[src/rtl/rwt_adc_capture_ctrl.sv]
// ADC burst capture sequencer: gates registered ADC samples into the async FIFO write port.
// States: IDLE wait for start | ARM wait for trigger | CAPTURE count burst samples | GAP inter-burst idle | DONE 1-cycle done
module rwt_adc_capture_ctrl #(
  parameter int DATA_WIDTH = 68,
  parameter int CNT_WIDTH  = 16
) (
  input  logic                  adc_clk,
  input  logic                  adc_rst,
  input  logic                  cfg_start,
  input  logic                  cfg_stop,
  input  logic [CNT_WIDTH-1:0]  cfg_burst_len,
  input  logic [CNT_WIDTH-1:0]  cfg_burst_count,
  input  logic [CNT_WIDTH-1:0]  cfg_gap_len,
  input  logic                  cfg_use_trigger,
  input  logic                  trigger,
  input  logic                  s_valid,
  input  logic [DATA_WIDTH-1:0] s_data,
  input  logic                  m_ready,
  output logic                  m_valid,
  output logic [DATA_WIDTH-1:0] m_data,
  output logic                  m_last,
  output logic                  busy,
  output logic                  done,
  output logic                  overflow,
  output logic [CNT_WIDTH-1:0]  overflow_count
);

  localparam logic [2:0] ST_IDLE    = 3'd0;
  localparam logic [2:0] ST_ARM     = 3'd1;
  localparam logic [2:0] ST_CAPTURE = 3'd2;
  localparam logic [2:0] ST_GAP     = 3'd3;
  localparam logic [2:0] ST_DONE    = 3'd4;

  logic [2:0]            r_state;
  logic [CNT_WIDTH-1:0]  r_len_m1;
  logic [CNT_WIDTH-1:0]  r_gap;
  logic                  r_cont;
  logic [CNT_WIDTH-1:0]  r_smp_left;
  logic [CNT_WIDTH-1:0]  r_burst_left;
  logic [CNT_WIDTH-1:0]  r_gap_left;
  logic                  r_m_valid;
  logic [DATA_WIDTH-1:0] r_m_data;
  logic                  r_m_last;
  logic                  r_overflow;
  logic [CNT_WIDTH-1:0]  r_ovf_cnt;

  logic                  w_accept;
  logic                  w_burst_end;
  logic                  w_final;
  logic [CNT_WIDTH-1:0]  w_len_m1;

  // Dropped samples still count toward the burst so timing stays locked to the ADC.
  assign w_accept    = (r_state == ST_CAPTURE) && s_valid && !cfg_stop;
  assign w_burst_end = w_accept && (r_smp_left == '0);
  assign w_final     = w_burst_end && !r_cont && (r_burst_left == '0);
  assign w_len_m1    = (cfg_burst_len == '0) ? '0 : cfg_burst_len - 1'b1;

  always_ff @(posedge adc_clk) begin
    if (adc_rst) begin
      r_state      <= ST_IDLE;
      r_len_m1     <= '0;
      r_gap        <= '0;
      r_cont       <= 1'b0;
      r_smp_left   <= '0;
      r_burst_left <= '0;
      r_gap_left   <= '0;
      r_m_valid    <= 1'b0;
      r_m_data     <= '0;
      r_m_last     <= 1'b0;
      r_overflow   <= 1'b0;
      r_ovf_cnt    <= '0;
    end else begin
      r_m_valid <= w_accept && m_ready;
      r_m_last  <= w_burst_end && m_ready;
      if (w_accept && m_ready) r_m_data <= s_data;
      if (w_accept && !m_ready) begin
        r_overflow <= 1'b1;
        if (r_ovf_cnt != '1) r_ovf_cnt <= r_ovf_cnt + 1'b1;
      end

      if (cfg_stop) begin
        r_state <= ST_IDLE;
      end else begin
        case (r_state)
          ST_IDLE: begin
            if (cfg_start) begin
              r_len_m1     <= w_len_m1;
              r_gap        <= cfg_gap_len;
              r_cont       <= (cfg_burst_count == '0);
              r_burst_left <= cfg_burst_count - 1'b1;
              r_smp_left   <= w_len_m1;
              r_overflow   <= 1'b0;
              r_ovf_cnt    <= '0;
              r_state      <= cfg_use_trigger ? ST_ARM : ST_CAPTURE;
            end
          end
          ST_ARM: begin
            if (trigger) r_state <= ST_CAPTURE;
          end
          ST_CAPTURE: begin
            if (w_accept) begin
              if (r_smp_left == '0) begin
                r_smp_left <= r_len_m1;
                if (w_final) begin
                  r_state <= ST_DONE;
                end else begin
                  if (!r_cont) r_burst_left <= r_burst_left - 1'b1;
                  if (r_gap != '0) begin
                    r_gap_left <= r_gap - 1'b1;
                    r_state    <= ST_GAP;
                  end
                end
              end else begin
                r_smp_left <= r_smp_left - 1'b1;
              end
            end
          end
          ST_GAP: begin
            if (r_gap_left == '0) r_state <= ST_CAPTURE;
            else r_gap_left <= r_gap_left - 1'b1;
          end
          ST_DONE: r_state <= ST_IDLE;
          default: r_state <= ST_IDLE;
        endcase
      end
    end
  end

  assign m_valid        = r_m_valid;
  assign m_data         = r_m_data;
  assign m_last         = r_m_last;
  assign busy           = (r_state != ST_IDLE);
  assign done           = (r_state == ST_DONE);
  assign overflow       = r_overflow;
  assign overflow_count = r_ovf_cnt;

endmodule
[config.mk]
export PLATFORM = ihp-sg13g2
export DESIGN_NAME = rwt_adc_capture_ctrl
export DESIGN_NICKNAME = d
export VERILOG_FILES = /design/src/rtl/rwt_adc_capture_ctrl.sv
export SDC_FILE = /design/constraint.sdc
export NUM_CORES = 1
export LEC_CHECK = 0
export BUFFER_PORTS_ARGS = -buffer_cell sg13g2_buf_2
export CORE_MARGIN = 20
export CORE_UTILIZATION = 55
export DETAILED_ROUTE_END_ITERATION = 8
export GPL_TIMING_DRIVEN = 0
export HOLD_SLACK_MARGIN = 0.08
export PLACE_DENSITY = 0.85
export SLEW_MARGIN = 25
export SYNTH_ARGS = -nofsm -noshare
export SYNTH_HDL_FRONTEND = slang
export SYNTH_SLANG_ARGS = --single-unit
[constraint.sdc]
create_clock -name adc_clk -period 1.85 [get_ports adc_clk]
set_input_delay 0.185 -clock adc_clk [delete_from_list [all_inputs] [get_ports adc_clk]]
set_output_delay 0.185 -clock adc_clk [all_outputs]
set_load 0.05 [all_outputs]
[ihp-sg13g2_excerpts/config.mk]
# Excerpt of ihp-sg13g2/config.mk
# The design's config.mk overrides what is set with ?=.
export DONT_USE_CELLS += \
sg13g2_lgcp_1 \
sg13g2_sighold \
sg13g2_slgcp_1 \
sg13g2_dfrbp_2
export IO_PLACER_V ?= Metal2
export IO_PLACER_H ?= Metal3
export CORE_MARGIN ?= 17.5
export PLACE_DENSITY ?= 0.65
export MIN_ROUTING_LAYER    ?= Metal2
export MAX_ROUTING_LAYER    ?= Metal5
[ihp-sg13g2_excerpts/tech.lef]
# Excerpt of ihp-sg13g2/lef/sg13g2_tech.lef
LAYER Metal1
  TYPE ROUTING ;
  DIRECTION HORIZONTAL ;
  PITCH 0.42 ;
  WIDTH 0.16 ;
END Metal1
LAYER Metal2
  TYPE ROUTING ;
  DIRECTION VERTICAL ;
  PITCH 0.48 ;
  WIDTH 0.20 ;
END Metal2
LAYER Metal3
  TYPE ROUTING ;
  DIRECTION HORIZONTAL ;
  PITCH 0.42 ;
  WIDTH 0.20 ;
END Metal3
LAYER Metal4
  TYPE ROUTING ;
  DIRECTION VERTICAL ;
  PITCH 0.48 ;
  WIDTH 0.20 ;
END Metal4
LAYER Metal5
  TYPE ROUTING ;
  DIRECTION HORIZONTAL ;
  PITCH 0.42 ;
  WIDTH 0.20 ;
END Metal5
# Excerpt of ihp-sg13g2/lef/sg13g2_stdcell.lef
SITE CoreSite
  CLASS CORE ;
  SIZE 0.48 BY 3.78 ;
END CoreSite
[ihp-sg13g2_excerpts/setRC.tcl]
# Excerpt of ihp-sg13g2/setRC.tcl
# kohm/um and pF/um, for estimates until the routed wires are extracted.
set_layer_rc -layer Metal2 -resistance 2.53519E-03 -capacitance 1.69121E-04
set_layer_rc -layer Metal3 -resistance 1.54329E-03 -capacitance 1.82832E-04
set_layer_rc -layer Metal4 -resistance 6.31424E-04 -capacitance 1.66454E-04
set_layer_rc -layer Metal5 -resistance 6.84051E-04 -capacitance 8.57431E-05
set_wire_rc -signal -resistance 2.07259E-03 -capacitance 1.73072E-04
set_wire_rc -clock -resistance 2.48603E-03 -capacitance 1.44812E-04
[ihp-sg13g2_excerpts/cells.lib]
/* An excerpt, not the whole library; the values are those that the flow read. Cells: for some kinds
   of gate, the type with the most total area after synthesis. It also covers part of the worst
   setup path after synthesis. Some of that path's arcs have their delay table, in full. The other
   tables are samples, cut to their first index points. Everything else is left out. */
/* ihp-sg13g2/lib/sg13g2_stdcell_typ_1p20V_25C.lib */
library (sg13g2_stdcell_typ_1p20V_25C) {
  delay_model : table_lookup;
  capacitive_load_unit (1,pf);
  leakage_power_unit : "1pW";
  time_unit : "1ns";
  voltage_unit : "1V";
  nom_temperature : 25;
  nom_voltage : 1.2;
  operating_conditions (sg13g2_stdcell_typ_1p20V_25C) {
    process : 1;
    temperature : 25;
    voltage : 1.2;
  }
  lu_table_template (TIMING_DELAY_7x7ds1) {
    variable_1 : input_net_transition;
    variable_2 : total_output_net_capacitance;
  }
  power_lut_template (passive_POWER_7x1ds1) {
    variable_1 : input_transition_time;
  }
  cell (sg13g2_a21oi_1) {
    area : 9.072;
    cell_leakage_power : 114.477;
    pin (Y) {
      direction : "output";
      function : "!((A1*A2)+B1)";
    }
    pin (A1) {
      direction : "input";
      capacitance : 0.00301392;
      rise_capacitance : 0.00298592;
      fall_capacitance : 0.00304192;
    }
    pin (A2) {
      direction : "input";
      capacitance : 0.00304949;
      rise_capacitance : 0.00309582;
      fall_capacitance : 0.00300316;
    }
    pin (B1) {
      direction : "input";
      capacitance : 0.00287829;
      rise_capacitance : 0.0029488;
      fall_capacitance : 0.00280779;
    }
  }
  cell (sg13g2_buf_8) {
    area : 23.5872;
    pin (X) {
      direction : "output";
      function : "A";
      timing () {
        related_pin : "A";
        timing_sense : positive_unate;
        timing_type : combinational;
        cell_fall (TIMING_DELAY_7x7ds1) {
          index_1 ("0.0186, 0.0966, 0.174, 0.3294, 0.6408, 1.263, 2.5074");
          index_2 ("0.001, 0.1872, 0.312, 0.5184, 0.864, 1.44, 2.4");
          values ( \
            "0.0630408, 0.128584, 0.164302, 0.222447, 0.319423, 0.480942, 0.749679", \
            "0.100198, 0.166951, 0.202729, 0.260967, 0.357986, 0.519298, 0.787991", \
            "0.124937, 0.193854, 0.229647, 0.287936, 0.384826, 0.546217, 0.814808", \
            "0.160674, 0.234479, 0.270332, 0.328381, 0.425315, 0.58644, 0.855168", \
            "0.209615, 0.292884, 0.329405, 0.386781, 0.483137, 0.643491, 0.912004", \
            "0.270826, 0.368124, 0.405768, 0.465241, 0.5607, 0.720198, 0.98756", \
            "0.347584, 0.465706, 0.509064, 0.569767, 0.666411, 0.82741, 1.09411" \
          );
        }
      }
    }
    pin (A) {
      direction : "input";
      capacitance : 0.00856578;
      rise_capacitance : 0.00870885;
      fall_capacitance : 0.00842272;
    }
  }
  cell (sg13g2_dfrbpq_1) {
    area : 48.9888;
    cell_leakage_power : 510.516;
    pin (Q) {
      direction : "output";
      function : "IQ";
    }
    pin (CLK) {
      direction : "input";
      capacitance : 0.00276968;
      rise_capacitance : 0.00296935;
      fall_capacitance : 0.00253673;
      internal_power () {
        rise_power (passive_POWER_7x1ds1) {
          index_1 ("0.0186, 0.0966, 0.174");
          values ( \
            "0.0110468, 0.0106605, 0.0106869" \
          );
        }
      }
    }
    pin (D) {
      direction : "input";
      capacitance : 0.00141962;
      rise_capacitance : 0.00140953;
      fall_capacitance : 0.00142972;
    }
    pin (RESET_B) {
      direction : "input";
      capacitance : 0.00508666;
      rise_capacitance : 0.00509659;
      fall_capacitance : 0.00507838;
    }
    ff (IQ,IQN) {
      clear : "RESET_B'";
      clocked_on : "CLK";
      next_state : "D";
    }
  }
  cell (sg13g2_nand2_1) {
    area : 7.2576;
    cell_leakage_power : 81.2456;
    pin (Y) {
      direction : "output";
      function : "!(A*B)";
    }
    pin (A) {
      direction : "input";
      capacitance : 0.00288593;
      rise_capacitance : 0.00292764;
      fall_capacitance : 0.00284422;
    }
    pin (B) {
      direction : "input";
      capacitance : 0.00297812;
      rise_capacitance : 0.00309603;
      fall_capacitance : 0.0028602;
    }
  }
  cell (sg13g2_nand3_1) {
    area : 9.072;
    pin (Y) {
      direction : "output";
      function : "!(A*B*C)";
      timing () {
        related_pin : "A";
        timing_sense : negative_unate;
        timing_type : combinational;
        cell_fall (TIMING_DELAY_7x7ds1) {
          index_1 ("0.0186, 0.0966, 0.174, 0.3294, 0.6408, 1.263, 2.5074");
          index_2 ("0.001, 0.0234, 0.039, 0.0648, 0.108, 0.18, 0.3");
          values ( \
            "0.0439296, 0.180243, 0.273306, 0.426913, 0.684112, 1.11264, 1.82685", \
            "0.0694206, 0.217081, 0.310674, 0.464647, 0.722055, 1.15111, 1.86538", \
            "0.0856332, 0.252329, 0.347774, 0.502035, 0.759518, 1.18809, 1.90242", \
            "0.108146, 0.311207, 0.416124, 0.575859, 0.834069, 1.2623, 1.97746", \
            "0.140848, 0.401689, 0.527262, 0.708536, 0.98259, 1.41476, 2.12781", \
            "0.187646, 0.531913, 0.692326, 0.915855, 1.23504, 1.70455, 2.43509", \
            "0.254861, 0.712685, 0.926169, 1.21319, 1.61689, 2.17871, 2.99382" \
          );
        }
      }
    }
    pin (A) {
      direction : "input";
      capacitance : 0.00287977;
      rise_capacitance : 0.00291574;
      fall_capacitance : 0.0028438;
    }
    pin (B) {
      direction : "input";
      capacitance : 0.00300949;
      rise_capacitance : 0.00311491;
      fall_capacitance : 0.00290407;
    }
    pin (C) {
      direction : "input";
      capacitance : 0.00297917;
      rise_capacitance : 0.00310025;
      fall_capacitance : 0.00285809;
    }
  }
  cell (sg13g2_nor2_1) {
    area : 7.2576;
    cell_leakage_power : 82.9235;
    pin (Y) {
      direction : "output";
      function : "!(A+B)";
    }
    pin (A) {
      direction : "input";
      capacitance : 0.00304068;
      rise_capacitance : 0.00301218;
      fall_capacitance : 0.00306918;
    }
    pin (B) {
      direction : "input";
      capacitance : 0.00291906;
      rise_capacitance : 0.00299277;
      fall_capacitance : 0.00284534;
    }
  }
  cell (sg13g2_o21ai_1) {
    area : 9.072;
    cell_leakage_power : 126.64;
    pin (Y) {
      direction : "output";
      function : "!((A1+A2)*B1)";
    }
    pin (A1) {
      direction : "input";
      capacitance : 0.00337155;
      rise_capacitance : 0.00346418;
      fall_capacitance : 0.00327892;
    }
    pin (A2) {
      direction : "input";
      capacitance : 0.0033406;
      rise_capacitance : 0.00352754;
      fall_capacitance : 0.00315366;
    }
    pin (B1) {
      direction : "input";
      capacitance : 0.00320963;
      rise_capacitance : 0.00329962;
      fall_capacitance : 0.00311964;
    }
  }
}
## Word-level counts from Yosys, hierarchy flattened

Index checks and enable logic that the tools add are counted.

| word-level totals | value |
|---|---|
| logic and storage cells | 97 |
| output and inout bits | 89 |
| register bits | 171 |

| operators by class | value |
|---|---|
| bitwise gates (word level) | 1 |
| add/sub/neg operators | 7 |
| mux-type cells | 35 |
| reduce and logical (&&, ||, !) cells | 27 |
| eq/ne operators | 15 |

Operators by type and width:

| operator | count |
|---|---|
| two-way mux 16 bit | 19 |
| case mux 16 bit (2 select lines) | 3 |
| subtractor 16 x 1 -> 16 bit, second input constant | 6 |
| zero test 16 bit | 5 |
| two-way mux 3 bit | 7 |
| adder 16 x 1 -> 16 bit, second input constant | 1 |
| != test 16 bit, second input constant | 1 |
| nonzero test 16 bit | 1 |
| != test 2 bit, second input constant | 7 |
| AND reduction 7 bit | 2 |
| case mux 3 bit (4 select lines) | 1 |
| logical AND 1 bit | 8 |
| == test 3 x 2 -> 1 bit, second input constant | 2 |
| AND reduction 6 bit | 1 |
| two-way mux 1 bit | 4 |
| != test 2 x 1 -> 1 bit, second input constant | 2 |
| AND reduction 4 bit | 1 |
| nonzero test 2 bit | 2 |
| == test 3 x 1 -> 1 bit, second input constant | 1 |
| == test 3 bit, second input constant | 1 |
| zero test 1 bit | 3 |
| zero test 3 bit | 1 |
| != test 3 x 2 -> 1 bit, second input constant | 1 |
| AND reduction 3 bit | 1 |
| 4 further kinds | 4 |

## Longest topological paths before layout

| depth | value |
|---|---|
| depth in word-level cells | 10 |
| gate-level depth with buffers | 12 |
| mapped depth without buffers | 7 |

## Least setup slack after synthesis

OpenSTA, ideal clock, no wires.

| path | value |
|---|---|
| path kind | reg2reg |
| start point | reg r_smp_left[0] |
| end point | reg r_burst_left[3] |
| cell stages (with the launch flop) | 11 |
| data arrival time | 1.461 ns |
| library setup time | 0.138 ns |
| slack | 0.251 ns |
| cell sequence | dfrbpq_1 -> buf_8 -> nor4_2 -> nand3_1 -> buf_4 -> or4_1 -> a221oi_1 -> buf_8 -> buf_16 -> o21ai_1 -> a221oi_1 |

| on the way | value |
|---|---|
| cells in the longest elaborated chain, start to end | 6 |
| elaborated cells between the ends (all ways) | 7 |

Ends and longest elaborated chain:

| item | line | source |
|---|---|---|
| start: declaration | 38 | `logic [CNT_WIDTH-1:0] r_smp_left;` |
| start signal: assignment | 91 | `r_smp_left <= w_len_m1;` |
| start signal: assignment | 103 | `r_smp_left <= r_len_m1;` |
| start signal: assignment | 114 | `r_smp_left <= r_smp_left - 1'b1;` |
| zero test 16 bit (*) | 54, 102 |  |
| logical AND 1 bit | 54 | `assign w_burst_end = w_accept && (r_smp_left == '0);` |
| logical AND 1 bit (2 in a row) | 55 | `assign w_final = w_burst_end && !r_cont && (r_burst_left == '0);` |
| != test 2 bit (no line) | - |  |
| AND reduction 7 bit (no line) (*) | - |  |
| end signal: assignment | 90 | `r_burst_left <= cfg_burst_count - 1'b1;` |
| end signal: assignment | 107 | `if (!r_cont) r_burst_left <= r_burst_left - 1'b1;` |
| end: declaration | 39 | `logic [CNT_WIDTH-1:0] r_burst_left;` |

Every way passes the cells marked *; elsewhere a longest branch is shown, timed or not.
A chain may end at the register's enable or synchronous reset.

## Worst setup path in the final report

| path | value |
|---|---|
| start point | reg r_smp_left[0] |
| end point | reg r_burst_left[14] |

Same word-level chain as after synthesis.

## Cells and area after synthesis, for the excerpt's cell types

Cells by type:

| library cell | count | area (sq um) |
|---|---|---|
| dfrbpq_1 | 171 | 8377.1 |
| nand2_1 | 236 | 1712.8 |
| a21oi_1 | 154 | 1397.1 |
| o21ai_1 | 105 | 952.6 |
| nor2_1 | 79 | 573.4 |
| nand3_1 | 24 | 217.7 |
| buf_8 | 4 | 94.3 |
| types not in the excerpt (28) | 369 | 3927.6 |
| all cells | 1142 | 17252.6 |

## Worst setup path after synthesis, arc by arc

OpenSTA, ideal clock, no wires.

| launch | value |
|---|---|
| path kind | reg2reg |
| clock arrival at the launching flip-flop | 0.0000 ns |

Arc by arc:

| library cell | arc | transitions | input transition (ns) | fanout | output load (pF) | cell delay (ns) |
|---|---|---|---|---|---|---|
| dfrbpq_1 | CLK to Q | rise to fall | 0.0000 | 1 | 0.0084 | 0.1635 |
| buf_8 | A to X | fall to fall | 0.0358 | 7 | 0.0261 | 0.0801 |
| nor4_2 | A to Y | fall to rise | 0.0259 | 3 | 0.0110 | 0.1737 |
| nand3_1 | A to Y | rise to fall | 0.1558 | 3 | 0.0118 | 0.1600 |
| buf_4 | A to X | fall to fall | 0.1376 | 10 | 0.0286 | 0.1327 |
| or4_1 | C to X | fall to fall | 0.0404 | 2 | 0.0058 | 0.1920 |
| a221oi_1 | B1 to Y | fall to rise | 0.0510 | 1 | 0.0087 | 0.1761 |
| buf_8 | A to X | rise to rise | 0.1792 | 8 | 0.0450 | 0.1374 |
| buf_16 | A to X | rise to rise | 0.0424 | 10 | 0.0317 | 0.0736 |
| o21ai_1 | B1 to Y | rise to fall | 0.0230 | 1 | 0.0030 | 0.0401 |
| a221oi_1 | A2 to Y | fall to rise | 0.0437 | 1 | 0.0014 | 0.1320 |

| end of the path | value |
|---|---|
| data arrival time | 1.4611 ns |
| required time | 1.7121 ns |
| slack | 0.2510 ns |

==> summary.md <==
| Metric | Value |
|---|---|
| Outcome | complete, but fails checks |
| Failing checks | max-fanout violations |
| Cell area after layout | 24300 sq um |
| Well Taps | 0 |
| Power Internal | 8.16 mW |
| Slew Limit Fails | 0 |
| Yosys cell types | 35 |
| Vias per cell | 6.15 |
| Top sig layer | Metal5 |
| Vias in the first global route | 10280 |
| First-pass GRT wire length | 75.1 mm |
| Largest net degree at the start of global routing | 17 |
| Final Hold Vio Count | 0 |
| IO Count | 213 |
| Crit end category | flop |
| Die Y-Extent | 217 um |
| Clock-pin slew on the worst setup and hold paths | 0.03 ns |
| Crit Path Max Fanout | 8 |
| Drt drc | 0 |
| Min Clock Period, post-route | 1.80 ns |
| Maximum vdd drop | 15100 uV |
| CP required | 2.08 ns |
| Combinational power share | 9.9% |
| Largest area contributor in the netlist | dfrbpq_1 |
| Slew HR | 83.4% |
| Yosys warning count | 1 |
| Total congestion overflow | 0 |
| Initial antenna violation count | 0 |
| Area post-placement | 20800 sq um |
| Gr usage total | 13.8% |
| Final Skew | 0.00750 ns |
| Area delta synth->final | 40.6% |
| Syn Area/Cell | 15.1 sq um |
| Max cap viols | 0 |
| Startpoint Class | flop |
| DR vias | 10795 |
| Hold Path Class | input port to flop |
| Max-fanout violation count | 1 |
| Power per Cell Area | 415 nW/um^2 |
| CTS sink count | 171 |
| Worst-skew pair later-pin latency | 0.37 ns |
| CTS max path bufs | 3 |
| FMAX | 555 MHz |
| Leak | 593 nW |
| N_diodes | 0 |
| Yosys top cell area share | 48.6% |
| WL Metal3 | 19.2 mm |
| Setup-failing EPs final | 0 |
| Pre-antenna DRT Iters | 5 |
| Post-detail-place hpwl | 33.8 mm |
| Clock share of power | 38.6% |
| Antenna Violating Nets Remaining | 0 |
| Routed WL | 50.6 mm |
| Share of cells above drive strength 1 | 19.2% |
| Port buffer count | 207 |
| CTS tree | built |
| Switch share | 18.9% |
| Wire length per cell | 28.8 um |
| Sw power | 1.90 mW |
| DRT iter0 DRCs | 847 |
| CP Class | flop to flop |
| Routability congestion estimate | 0.630 |
| Metal4 wire length | 5.34 mm |
| Std-Cell Rows | 46 |
| Arrival time worst endpoint | 2.03 ns |
| Post-synthesis register bit count | 171 |
| Core Area | 30700 sq um |
| WL Metal2 | 26.0 mm |
| Initial core utilization | 56.2% |
| Die X | 217 um |
| H-tree levels | 5 |
| Part of the Yosys area used for sequential elements | 48.6% |
| Cells after synthesis | 1142 |
| Final worst-path cycle share | 97.4% |
| Nets | 1870 |
| Measured slew at the worst slew-check pin | 0.416 ns |
| Most common cell after layout, fill and taps aside | buf_2 |
| Hold_ws | 0.104 ns |
| Clk root buf | buf_8 |
| Most frequent cells in the layout | buf_2 (243), nand2_1 (233), tiehi (171) |
| Synth area leaders | dfrbpq_1 (49%), nand2_1 (9.9%), a21oi_1 (8.1%) |
| Mapped Area | 17300 sq um |
| Die area | 47100 sq um |
| Cts bufs inserted | 49 |
| Power share of the sequential group | 51.5% |
==> Yosys cell counts <==
cell and n:
nand2_2 2, a221oi_1 12, or3_1 14, nor2b_1 14, nor4_2 5, o21ai_1 105
and4_1 5, nor3_1 40, or4_1 10, buf_8 4, and3_1 7, nand3b_1 5
inv_1 23, nor3_2 2, a21oi_1 154, dfrbpq_1 171, xor2_1 17, nand2b_1 11
mux2_1 12, buf_16 1, a21o_1 9, nand4_1 13, buf_4 6, nand3_1 24
xnor2_1 17, and2_1 15, tiehi 1, a22oi_1 14, nor4_1 14, buf_2 14
nand2_1 236, nor2_1 79, nor2b_2 1, buf_1 72, or2_1 13
==> registers in the layout, indices dropped and copies added, names as in the netlist, 3 cells and up <==
name	cells
overflow_count	16
r_smp_left	16
r_gap_left	16
r_gap	16
r_len_m1	16
r_burst_left	16
m_data	68
r_state	3
==> power groups by stage <==
stage	logic, mW	registers [mW]	clock network, mW
floorplan	0.498	5.23	0
global placement	0.739	5.22	0
detailed placement	0.791	5.22	0
CTS	0.930	5.18	3.84
global route	1.08	5.19	4.04
finish	0.999	5.18	3.88
==> stage by stage <==
stage          setup WS (ns)  util [%]  std cells  total power, mW  TNS [ns]
2_1_floorplan          0.251         -       1312             5.72         0
4_1_cts              0.00479      77.8       1732             9.95         0
6_report              0.0481      79.0       1755             10.1         0
5_1_grt              -0.0150      79.0       1755             10.3   -0.0164
3_3_place_gp          0.0399      66.3       1519             5.96         0
3_5_place_dp          -0.260      67.8       1581             6.01    -10.29
==> cell type report <==
cell class | count | area, sq um
timing repair buffer | 387 | 4150
inverter | 23 | 125
buffer | 93 | 842
clock buffer | 49 | 1500
multi-input combinational | 850 | 7960
clock inverter | 11 | 59.9
fill | 1235 | 6450
tie | 171 | 1240
sequential | 171 | 8380
==> path summary, 6_finish.rpt <==
kind,from,cells past startpoint,to,slack (ns)
setup / recovery,r_smp_left[0],11,r_burst_left[14],0.05
hold / removal,cfg_burst_len[6],3,r_len_m1[6],0.10
setup reg to reg,r_smp_left[0],11,r_burst_left[14],0.05
hold reg to reg,r_len_m1[1],2,r_len_m1[1],0.29
==> timing repair <==
| action | CTS | global route |
|---|---|---|
| hold endpoints to repair | 87 | 1 |
| pin swaps | 5 | 17 |
| gates resized for setup | 23 | 33 |
| setup endpoints to repair | 95 | 78 |
| hold buffers | 87 | 1 |
| setup buffers | 4 | 26 |
==> metal layers <==
| metal | up-vias | GRT usage, % |
|---|---|---|
| Metal5 | - | 0 |
| Metal4 | 16 | 1.86 |
| Metal1 | 5098 | - |
| Metal3 | 672 | 18.5 |
| Metal2 | 5009 | 37.3 |
==> critical path: stages (launching register included) <==
cell	delay, ns
dfrbpq_2	0.18
buf_8	0.08
nor4_2	0.21
nand3_1	0.16
buf_4	0.12
or4_1	0.21
a221oi_1	0.19
buf_8	0.14
buf_8	0.07
buf_4	0.11
nand4_1	0.09
a21oi_1	0.09
==> logic make-up (layout without fill, tap and decap cells) <==
| kind of cell | Yosys count | after routing | synth area share [%] |
|---|---|---|---|
| buf+inv | 120 | 563 | 5.81 |
| flops | 171 | 171 | 48.6 |
| mux | 12 | 12 | 1.26 |
| simple gates | 510 | 510 | 25.3 |
| xor+xnor | 34 | 34 | 2.86 |
| other cells | 1 | 171 | 0.0421 |
| compound gates | 294 | 294 | 16.2 |
Note: power is estimated with default switching activity, not from simulation.
